**src/rtl/counter_sweep_ctrl.sv**
```systemverilog
// -----------------------------------------------------------------------------
// counter_sweep_ctrl
//   Triangle/scan sequencer that owns a loadable up/down counter. An accepted
//   start captures the bounds and sweep count, loads the low bound, then runs
//   lo -> hi -> lo the programmed number of times, then pulses done.
//
// Ports
//   clk         in   1      rising-edge clock
//   rst         in   1      synchronous active-high reset
//   start       in   1      begin a sequence (only looked at in IDLE)
//   abort       in   1      stop a running sequence, back to IDLE, no done
//   hold        in   1      freeze counter/FSM while counting (UP/DOWN)
//   lo          in   WIDTH  low bound, captured on accepted start
//   hi          in   WIDTH  high bound, captured on accepted start
//   sweeps      in   SWP_W  number of sweeps, captured on accepted start
//   out         out  WIDTH  counter value
//   mode        out  1      1 while counting up
//   load        out  1      1 in the single load cycle
//   busy        out  1      1 while loading or counting
//   done        out  1      one-cycle completion pulse
//   err         out  1      one-cycle pulse when a start is rejected
//   sweep_left  out  SWP_W  sweeps remaining including the current one
// -----------------------------------------------------------------------------
module counter_sweep_ctrl #(
    parameter int unsigned WIDTH = 4,
    parameter int unsigned SWP_W = 4
) (
    input  logic             clk,
    input  logic             rst,
    input  logic             start,
    input  logic             abort,
    input  logic             hold,
    input  logic [WIDTH-1:0] lo,
    input  logic [WIDTH-1:0] hi,
    input  logic [SWP_W-1:0] sweeps,
    output logic [WIDTH-1:0] out,
    output logic             mode,
    output logic             load,
    output logic             busy,
    output logic             done,
    output logic             err,
    output logic [SWP_W-1:0] sweep_left
);

    localparam int unsigned ST_W = 3;

    localparam logic [ST_W-1:0] S_IDLE = 3'd0;
    localparam logic [ST_W-1:0] S_LOAD = 3'd1;
    localparam logic [ST_W-1:0] S_UP   = 3'd2;
    localparam logic [ST_W-1:0] S_DOWN = 3'd3;
    localparam logic [ST_W-1:0] S_DONE = 3'd4;

    logic [ST_W-1:0]  state,  state_nxt;
    logic [WIDTH-1:0] lo_q,   lo_nxt;
    logic [WIDTH-1:0] hi_q,   hi_nxt;
    logic [WIDTH-1:0] out_nxt;
    logic [SWP_W-1:0] sweep_left_nxt;
    logic             err_nxt;
    logic             mode_nxt;
    logic             load_nxt;
    logic             busy_nxt;
    logic             done_nxt;

    logic [WIDTH-1:0] out_inc;
    logic [WIDTH-1:0] out_dec;
    logic             start_ok;

    // Counter neighbours; lo<hi at capture keeps these from wrapping in use.
    assign out_inc  = out + WIDTH'(1);
    assign out_dec  = out - WIDTH'(1);
    assign start_ok = (lo < hi) && (sweeps != '0);

    // State and datapath registers.
    always_ff @(posedge clk) begin
        if (rst) begin
            state      <= S_IDLE;
            lo_q       <= '0;
            hi_q       <= '0;
            out        <= '0;
            sweep_left <= '0;
            mode       <= 1'b0;
            load       <= 1'b0;
            busy       <= 1'b0;
            done       <= 1'b0;
            err        <= 1'b0;
        end else begin
            state      <= state_nxt;
            lo_q       <= lo_nxt;
            hi_q       <= hi_nxt;
            out        <= out_nxt;
            sweep_left <= sweep_left_nxt;
            mode       <= mode_nxt;
            load       <= load_nxt;
            busy       <= busy_nxt;
            done       <= done_nxt;
            err        <= err_nxt;
        end
    end

    // Next-state and next-output logic.
    always_comb begin
        state_nxt      = state;
        lo_nxt         = lo_q;
        hi_nxt         = hi_q;
        out_nxt        = out;
        sweep_left_nxt = sweep_left;
        err_nxt        = 1'b0;

        case (state)
            S_IDLE: begin
                if (start) begin
                    if (start_ok) begin
                        lo_nxt         = lo;
                        hi_nxt         = hi;
                        sweep_left_nxt = sweeps;
                        state_nxt      = S_LOAD;
                    end else begin
                        err_nxt = 1'b1;
                    end
                end
            end

            S_LOAD: begin
                // hold has no effect here; abort leaves out at its old value.
                if (abort) begin
                    sweep_left_nxt = '0;
                    state_nxt      = S_IDLE;
                end else begin
                    out_nxt   = lo_q;
                    state_nxt = S_UP;
                end
            end

            S_UP: begin
                if (abort) begin
                    sweep_left_nxt = '0;
                    state_nxt      = S_IDLE;
                end else if (!hold) begin
                    out_nxt = out_inc;
                    if (out_inc == hi_q) begin
                        state_nxt = S_DOWN;
                    end
                end
            end

            S_DOWN: begin
                if (abort) begin
                    sweep_left_nxt = '0;
                    state_nxt      = S_IDLE;
                end else if (!hold) begin
                    out_nxt = out_dec;
                    // Reaching lo closes a sweep: either finish or bounce back up.
                    if (out_dec == lo_q) begin
                        if (sweep_left == SWP_W'(1)) begin
                            sweep_left_nxt = '0;
                            state_nxt      = S_DONE;
                        end else begin
                            sweep_left_nxt = sweep_left - SWP_W'(1);
                            state_nxt      = S_UP;
                        end
                    end
                end
            end

            S_DONE: begin
                state_nxt = S_IDLE;
            end

            default: begin
                sweep_left_nxt = '0;
                state_nxt      = S_IDLE;
            end
        endcase

        // Status flags are registered copies of the next-state decode.
        mode_nxt = (state_nxt == S_UP);
        load_nxt = (state_nxt == S_LOAD);
        busy_nxt = (state_nxt == S_LOAD) || (state_nxt == S_UP) || (state_nxt == S_DOWN);
        done_nxt = (state_nxt == S_DONE);
    end

endmodule

```
**config.mk**
```make
export PLATFORM = asap7
export DESIGN_NAME = counter_sweep_ctrl
export DESIGN_NICKNAME = d
export VERILOG_FILES = /design/src/rtl/counter_sweep_ctrl.sv
export SDC_FILE = /design/constraint.sdc
export NUM_CORES = 1
export LEC_CHECK = 0
export BUFFER_PORTS_ARGS = -buffer_cell BUFx2_ASAP7_75t_R
export CAP_MARGIN = 40
export CORE_MARGIN = 1
export CORE_UTILIZATION = 45
export CORNER = TC
export CTS_CLUSTER_DIAMETER = 25
export DETAILED_ROUTE_END_ITERATION = 12
export PLACE_DENSITY = 0.73
export SETUP_SLACK_MARGIN = 30.0
export SLEW_MARGIN = 20
export SYNTH_ARGS = -nofsm -noshare
export SYNTH_HDL_FRONTEND = slang
export SYNTH_SLANG_ARGS = --single-unit
```
**constraint.sdc**
```tcl
# times in ps, capacitances in fF
create_clock -name clk -period 320 [get_ports clk]
set_clock_uncertainty 20 [all_clocks]
set_input_delay 32 -clock clk [delete_from_list [all_inputs] [get_ports clk]]
set_output_delay 32 -clock clk [all_outputs]
set_load 5 [all_outputs]
```
==> summary.txt, run 1 <==
Synthesis
  • Syn Inst Count: 178
  • Synthesized area: 21.9 um2
  • Synthesized flop and latch total: 23
  • Avg Synthesized Cell Area: 0.123 um2
  • Register area share after synthesis: 0.306
  • Syn. warnings: 1
  • Synth Net Count: 195
  • Post-synth cell types: 28
  • Async set-or-reset flop fraction in the synthesized netlist: 0
  • Top_reg_cell synth: DFFHQNx1

Timing
  • Final WS setup: 14.4 ps
  • Worst Hold Slack: 2.40 ps
  • Worst slew pin tran: 118 ps
  • Setup TNS: 0 ps
  • Post-layout minimum cycle time: 306 ps
  • FMAX: 3270 MHz
  • RSZ-0062 raised after global routing: true
  • Max-slew headroom: 0.632
  • Final setup viols: 0
  • Final Hold Fails: 0
  • Slew Viols, Final: 0
  • Final period util: 0.955

Min path
  • Worst min path class: in -> reg

Worst setup path
  • Crit path kind: reg -> reg
  • Startpoint Class: flop
  • Max FO, Critical Path: 7
  • Crit path DAT: 336 ps
  • Worst EP required: 351 ps
  • Peak per-stage delay on the critical path: 85 ps
  • Chain of cells forming the critical path: NAND2x2, XNOR2x2, OA211x2, OA21x2, OR4x1, OA211x2
  • Top cell by count, worst path: OA211x2
  • CP max stage cell: DFFHQNx2
  • CP endpoint kind: flop

Die
  • Placeable core area: 46.7 um2
  • Die width: 8.98 um
  • Die H: 8.98 um
  • Initial core utilization: 0.470
  • Die area: 80.6 um2
  • I/O pin cnt: 30
  • Rows: 25

Route
  • Total Wirelength: 425 um
  • Detailed-route DRC error count: 0
  • DRT M2 WL: 159 um
  • DR pass1 iterations: 4
  • WL/cell: 1.53 um
  • Uppermost layer routed: M5
  • Vias/cell: 6.25
  • WL M3: 209 um
  • ANT nets after route: 0
  • Vias: 1730
  • DRT iter0 DRCs: 52
  • M4 WL: 36 um

Pwr
  • Power Internal: 155 uW
  • Sw power: 67.5 uW
  • Power density over cell area: 8160 nW/um2
  • Sequential share of power: 0.448
  • Logic pwr share: 0.327
  • Lkg Pwr: 0.0253 uW
  • Clk pwr share: 0.224
  • Switching part of the total: 0.303
  • Worst VDD drop: 2.03 mV

Cells and area
  • Register area: 6.72 um2
  • Share of post-route cells with drive strength above 1: 0.493
  • Final nets: 245
  • Area Overhead vs Synth: 24.5%
  • N_diodes: 0
  • Multi-input logic area: 13.2 um2
  • Final Util: 0.585
  • FILL cells: 264

GRT
  • Largest net degree at the start of global routing: 22
  • Remaining Overflow, GRT: 0
  • Total track usage: 0.0679
  • Vias in the first global route: 1617
  • First-pass GRT wire length: 705 um

CTS
  • CTS tree: done
  • Clock-pin slew on the worst setup and hold paths: 43 ps
  • H-tree depth: 1
  • Skew-Pair Late Insertion Delay: 50 ps
  • CTS buffer count: 3
  • Clock Sink Count: 23
  • Max Root-Sink Buffers: 2
  • Clock root cell: BUFx2

Placed design
  • # port buffers: 29
  • Placer Congestion: 0.498
  • DP Wirelength: 319 um
  • Place WS: 11.8 ps

Status
  • Status: finished clean

Flow run
  • Max_cap viols: 0
[cell usage after synthesis (2+ instances only)]
master | n | share of area
NOR2x1 | 4 | 0.016
BUFx6f | 4 | 0.027
XNOR2x2 | 10 | 0.073
OA211x2 | 18 | 0.096
AO21x1 | 7 | 0.028
OR3x1 | 6 | 0.024
AO32x1 | 6 | 0.032
INVx2 | 2 | 0.0053
BUFx2 | 6 | 0.020
NAND3x1 | 3 | 0.022
OR4x1 | 8 | 0.037
INVx1 | 25 | 0.050
AOI21x1 | 2 | 0.011
OA21x2 | 5 | 0.023
AND2x2 | 8 | 0.032
NAND2x1 | 19 | 0.076
XNOR2x1 | 2 | 0.016
AND3x1 | 8 | 0.032
XOR2x2 | 4 | 0.029
DFFHQNx1 | 23 | 0.31
[cells by family after synthesis]
| family | Yosys count | synth area share |
|---|---|---|
| XOR/XNOR | 16 | 0.118 |
| AO/OA/AOI/OAI | 40 | 0.202 |
| buffers and inverters | 37 | 0.102 |
| flip-flops | 23 | 0.306 |
| AND/OR/NAND/NOR | 62 | 0.272 |
[metrics by stage]
| stage | std cells | area [um2] | total power [uW] |
|---|---|---|---|
| detailed placement | 254 | 25.2 | 171 |
| finish | 277 | 27.3 | 223 |
| global route | 277 | 27.3 | 229 |
| CTS | 277 | 27.3 | 222 |
| floorplan | 178 | 22.0 | 159 |
| global placement | 254 | 25.2 | 171 |
[worst paths after layout]
| kind | cells after the start | slack [ps] | start | to |
|---|---|---|---|---|
| min | 4 | 2 | rst | state[1]$_SDFF_PP0_ |
| max | 6 | 14 | out[1]$_SDFFE_PP0P_ | sweep_left[0]$_SDFFE_PP0P_ |
| max reg2reg | 6 | 14 | out[1]$_SDFFE_PP0P_ | sweep_left[0]$_SDFFE_PP0P_ |
| min reg2reg | 2 | 61 | sweep_left[1]$_SDFFE_PP0P_ | sweep_left[1]$_SDFFE_PP0P_ |
[worst max-delay path: cells and delay by family, from the launching register on]
| family | cells | cell delay, ps |
|---|---|---|
| simple gates | 2 | 59 |
| flops | 1 | 85 |
| xor+xnor | 1 | 38 |
| compound gates | 3 | 103 |
[power by group through the flow]
stage | sequential, uW | clock, uW | combinational (uW)
3_3_place_gp | 104 | 0 | 67.6
2_1_floorplan | 103 | 0 | 56.2
3_5_place_dp | 104 | 0 | 67.8
6_report | 99.8 | 49.9 | 72.9
4_1_cts | 99.8 | 49.9 | 72.7
5_1_grt | 100 | 52.4 | 75.9
[layer usage]
layer | vias to the layer above | GRT usage
M1 | 706 | -
M2 | 903 | 0.151
M3 | 100 | 0.138
M4 | 21 | 0.0131
M5 | 0 | 0.0253
M6 | 0 | 0
M7 | - | 0
[registers in the layout, indices dropped and copies added, names as in the netlist]
register	count
lo_q	4
done	1
mode	1
err	1
state	2
out	4
sweep_left	4
load	1
busy	1
hi_q	4
[placed cells by master (no fill, tap or decap), drive strengths merged, types with 5 or more instances in the layout]
master  count
BUF        59
AO21        7
AND3        8
NAND2      20
AND2        8
XNOR2      12
OA21        5
DFFHQN     23
OR4         8
AO32        6
OA211      18
INV        27
OR3         6
[repair_timing]
action                                  CTS  global route
endpoints found under the setup margin    8             9
resized for setup                         2             1
pin swaps                                 5             1
hold buffers                             11             0
endpoints found under the hold margin     9             0
setup buffers                             8             0
[layout make-up]
class | instances | area share
clock buffer | 4 | 0.0155
inverter | 27 | 0.0449
timing repair buffer | 55 | 0.157
sequential | 23 | 0.246
tap | 50 | 0.0534
multi-input combinational | 118 | 0.483
No activity file was read; power rests on OpenSTA's default activity.
==> run 2: changes to the inputs <==
ABC_AREA = 1   (was not set)
PLACE_DENSITY = 0.72   (was 0.73)
SLEW_MARGIN = 25   (was 20)
==> summary.txt, run 2 <==
Status
  • Status: finished clean (unchanged)

Pwr
  • Power density over cell area: 7710 nW/um2 (was 8160 nW/um2)
  • Sw power: 94.1 uW (was 67.5 uW)
  • Tot Pwr: 249 uW (was 223 uW)
  • Logic pwr share: 0.433 (was 0.327)
  • Switching part of the total: 0.378 (was 0.303)
  • Clk pwr share: 0.155 (was 0.224)
  • Worst VDD drop: 1.91 mV (was 2.03 mV)
  • Sequential share of power: 0.412 (was 0.448)
  • Power Internal: 155 uW (about the same)
  • Lkg Pwr: 0.0280 uW (was 0.0253 uW)

Die
  • I/O pin cnt: 30 (unchanged)
  • Rows: 28 (was 25)
  • Die area: 94.7 um2 (was 80.6 um2)
  • Initial core utilization: 0.464 (was 0.470)
  • Placeable core area: 58.0 um2 (was 46.7 um2)
  • Die width: 9.73 um (was 8.98 um)
  • Die H: 9.73 um (was 8.98 um)

Cells and area
  • Final nets: 287 (was 245)
  • N_diodes: 0 (unchanged)
  • Most common cell after layout, fill and taps aside: BUFx2 (unchanged)
  • Most frequent cells in the layout: BUFx2, INVx1, NOR2x1 (was BUFx2, INVx1, DFFHQNx1)
  • FILL cells: 319 (was 264)
  • Share of post-route cells with drive strength above 1: 0.349 (was 0.493)
  • Area Overhead vs Synth: 20.0% (was 24.5%)

Worst setup path
  • R2R depth: 9 (was 6)
  • Setup crit end: busy$_SDFF_PP0_ (was sweep_left[0]$_SDFFE_PP0P_)
  • Reg-to-reg critical path endpoint: busy$_SDFF_PP0_ (was sweep_left[0]$_SDFFE_PP0P_)
  • Crit path kind: reg -> reg (unchanged)
  • CP endpoint kind: flop (unchanged)
  • R2r setup slk: 28 ps (was 14 ps)
  • Max FO, Critical Path: 5 (was 7)
  • RR Startpoint: out[0]$_SDFFE_PP0P_ (was out[1]$_SDFFE_PP0P_)
  • Startpoint Class: flop (unchanged)
  • Worst EP required: 336 ps (was 351 ps)
  • Crit path DAT: 309 ps (was 336 ps)
  • CP Launch Point: out[0]$_SDFFE_PP0P_ (was out[1]$_SDFFE_PP0P_)

Synthesis
  • Register area share after synthesis: 0.249 (was 0.306)
  • Area leader, netlist: DFFHQNx1 (unchanged)
  • Synth cell count leaders: INVx1, NOR2x1, DFFHQNx1 (was INVx1, DFFHQNx1, NAND2x1)
  • Area contributors post-synth: DFFHQNx1, AOI21x1, NOR2x1, OAI21x1, NAND2x1 (was DFFHQNx1, OA211x2, NAND2x1, XNOR2x2, INVx1)
  • Syn Inst Count: 221 (was 178)
  • Synthesized area: 26.9 um2 (was 21.9 um2)
  • Avg Synthesized Cell Area: 0.122 um2 (was 0.123 um2)
  • Synth Net Count: 238 (was 195)
  • Syn. warnings: 1 (unchanged)
  • Async set-or-reset flop fraction in the synthesized netlist: 0 (unchanged)
  • Post-synth cell types: 31 (was 28)
  • Post-synth top area share: 0.249 (was 0.306)
  • Top-count cell post-synth: INVx1 (unchanged)
  • Synthesized flop and latch total: 23 (unchanged)
  • Top_reg_cell synth: DFFHQNx1 (unchanged)

Placed design
  • DP Wirelength: 388 um (was 319 um)
  • Place WS: 26.2 ps (was 11.8 ps)
  • # port buffers: 29 (unchanged)
  • Placer Congestion: 0.533 (was 0.498)

Route
  • Total Wirelength: 483 um (was 425 um)
  • Vias: 1909 (was 1730)
  • ANT nets after route: 0 (unchanged)
  • Detailed-route DRC error count: 0 (unchanged)
  • M4 WL: 42 um (was 36 um)
  • DR pass1 iterations: 6 (was 4)
  • WL M3: 216 um (was 209 um)
  • Vias/cell: 5.87 (was 6.25)
  • DRT iter0 DRCs: 22 (was 52)
  • WL/cell: 1.49 um (was 1.53 um)
  • DRT M2 WL: 200 um (was 159 um)

Timing
  • Final period util: 0.914 (was 0.955)
  • Setup TNS: 0 ps (unchanged)
  • Slew Viols, Final: 0 (unchanged)
  • Max-slew headroom: 0.775 (was 0.632)
  • Worst slew pin tran: 71.9 ps (was 118 ps)
  • RSZ-0062 raised after global routing: true (unchanged)
  • Final Hold Fails: 0 (unchanged)
  • Post-layout minimum cycle time: 292 ps (was 306 ps)
  • FMAX: 3420 MHz (was 3270 MHz)
  • Final setup viols: 0 (unchanged)
  • Final WS setup: 27.5 ps (was 14.4 ps)

CTS
  • Clock Sink Count: 23 (unchanged)
  • CTS tree: done (unchanged)
  • Clock-pin slew on the worst setup and hold paths: 39 ps (was 43 ps)
  • Skew-Pair Late Insertion Delay: 49 ps (was 50 ps)
  • CTS buffer count: 3 (unchanged)
  • H-tree depth: 1 (unchanged)
  • Clock root cell: BUFx2 (unchanged)
  • Max Root-Sink Buffers: 2 (unchanged)

GRT
  • Remaining Overflow, GRT: 0 (unchanged)
  • Largest net degree at the start of global routing: 13 (was 22)
  • First-pass GRT wire length: 796 um (was 705 um)
  • Total track usage: 0.0644 (was 0.0679)
  • Vias in the first global route: 1818 (was 1617)

Min path
  • Worst min path class: in -> reg (unchanged)

Flow run
  • Max_cap viols: 0 (unchanged)
[run 2: cell count changes after synthesis, sizes merged, moves of 7 or more]
cell and change:
OAI21 +17, OR4 -8, OA211 -18, INV +11
AOI21 +20, NOR2 +24, XOR2 +7
[run 2: per-stage QoR]
stage	std cells	area, um2	util	hold slack (ps)
4_1_cts	320	31.6	0.546	1.76
5_1_grt	325	32.3	0.557	1.33
3_3_place_gp	306	30.4	0.525	36.4
2_1_floorplan	221	26.9	-	21.2
3_5_place_dp	306	30.4	0.525	36.9
6_report	325	32.3	0.557	1.62
[run 2: routing by layer]
layer  GRT usage  part of all wire  vias to the layer above
M5        0.0290             0.050                        0
M2         0.154              0.41                      988
M6             0                 0                        0
M3         0.116              0.45                       92
M1             -                 -                      805
M4        0.0160             0.087                       24
M7             0                 0                        -
[run 2: final cells by class]
class | instances | area (um2) | area share
Multi-Input combinational cell | 156 | 17.9 | 0.556
Sequential cell | 23 | 6.72 | 0.208
Timing Repair Buffer | 48 | 3.94 | 0.122
Inverter | 38 | 1.75 | 0.0542
Tap cell | 56 | 1.63 | 0.0506
Clock buffer | 4 | 0.292 | 0.00904
[run 2: how the worst min path moves through the flow]
| stage | start | end | slack [ps] | cells after the start |
|---|---|---|---|---|
| floorplan | rst | hi_q[3]$_SDFFE_PP0P_ | 21 | 2 |
| global placement | hi_q[2]$_SDFFE_PP0P_ | hi_q[2]$_SDFFE_PP0P_ | 36 | 1 |
| detailed placement | hi_q[0]$_SDFFE_PP0P_ | hi_q[0]$_SDFFE_PP0P_ | 37 | 1 |
| CTS | hi[1] | hi_q[1]$_SDFFE_PP0P_ | 2 | 4 |
| global route | rst | lo_q[3]$_SDFFE_PP0P_ | 1 | 3 |
| finish | rst | lo_q[3]$_SDFFE_PP0P_ | 2 | 3 |
[run 2: power by group through the flow]
stage | combinational (uW) | clock (uW) | sequential (uW)
detailed placement | 103 | 0 | 106
global route | 113 | 41.1 | 103
finish | 108 | 38.7 | 102
CTS | 107 | 38.9 | 102
global placement | 102 | 0 | 106
floorplan | 88.8 | 0 | 106
[run 2: what timing repair did]
item,in CTS,in global routing
setup buffers,3,4
hold buffers,7,0
pin swaps,1,7
gates cloned,0,1
resized for setup,2,4
hold endpoints to repair,9,0
endpoints found under the setup margin,7,7
[run 2: worst max-delay path, cell delays in order (launching register included)]
cell	delay, ps
DFFHQNx1	71
BUFx6f	29
XOR2x2	41
NOR2x1	14
OAI21x1	19
NOR2x2	14
BUFx3	21
NAND3x1	15
AOI21x1	19
NAND2x1	15
[run 2: kinds of logic after synthesis]
group           share of synthesized area
flops                               0.249
buf+inv                            0.0879
xor+xnor                            0.110
compound gates                      0.284
simple gates                        0.270
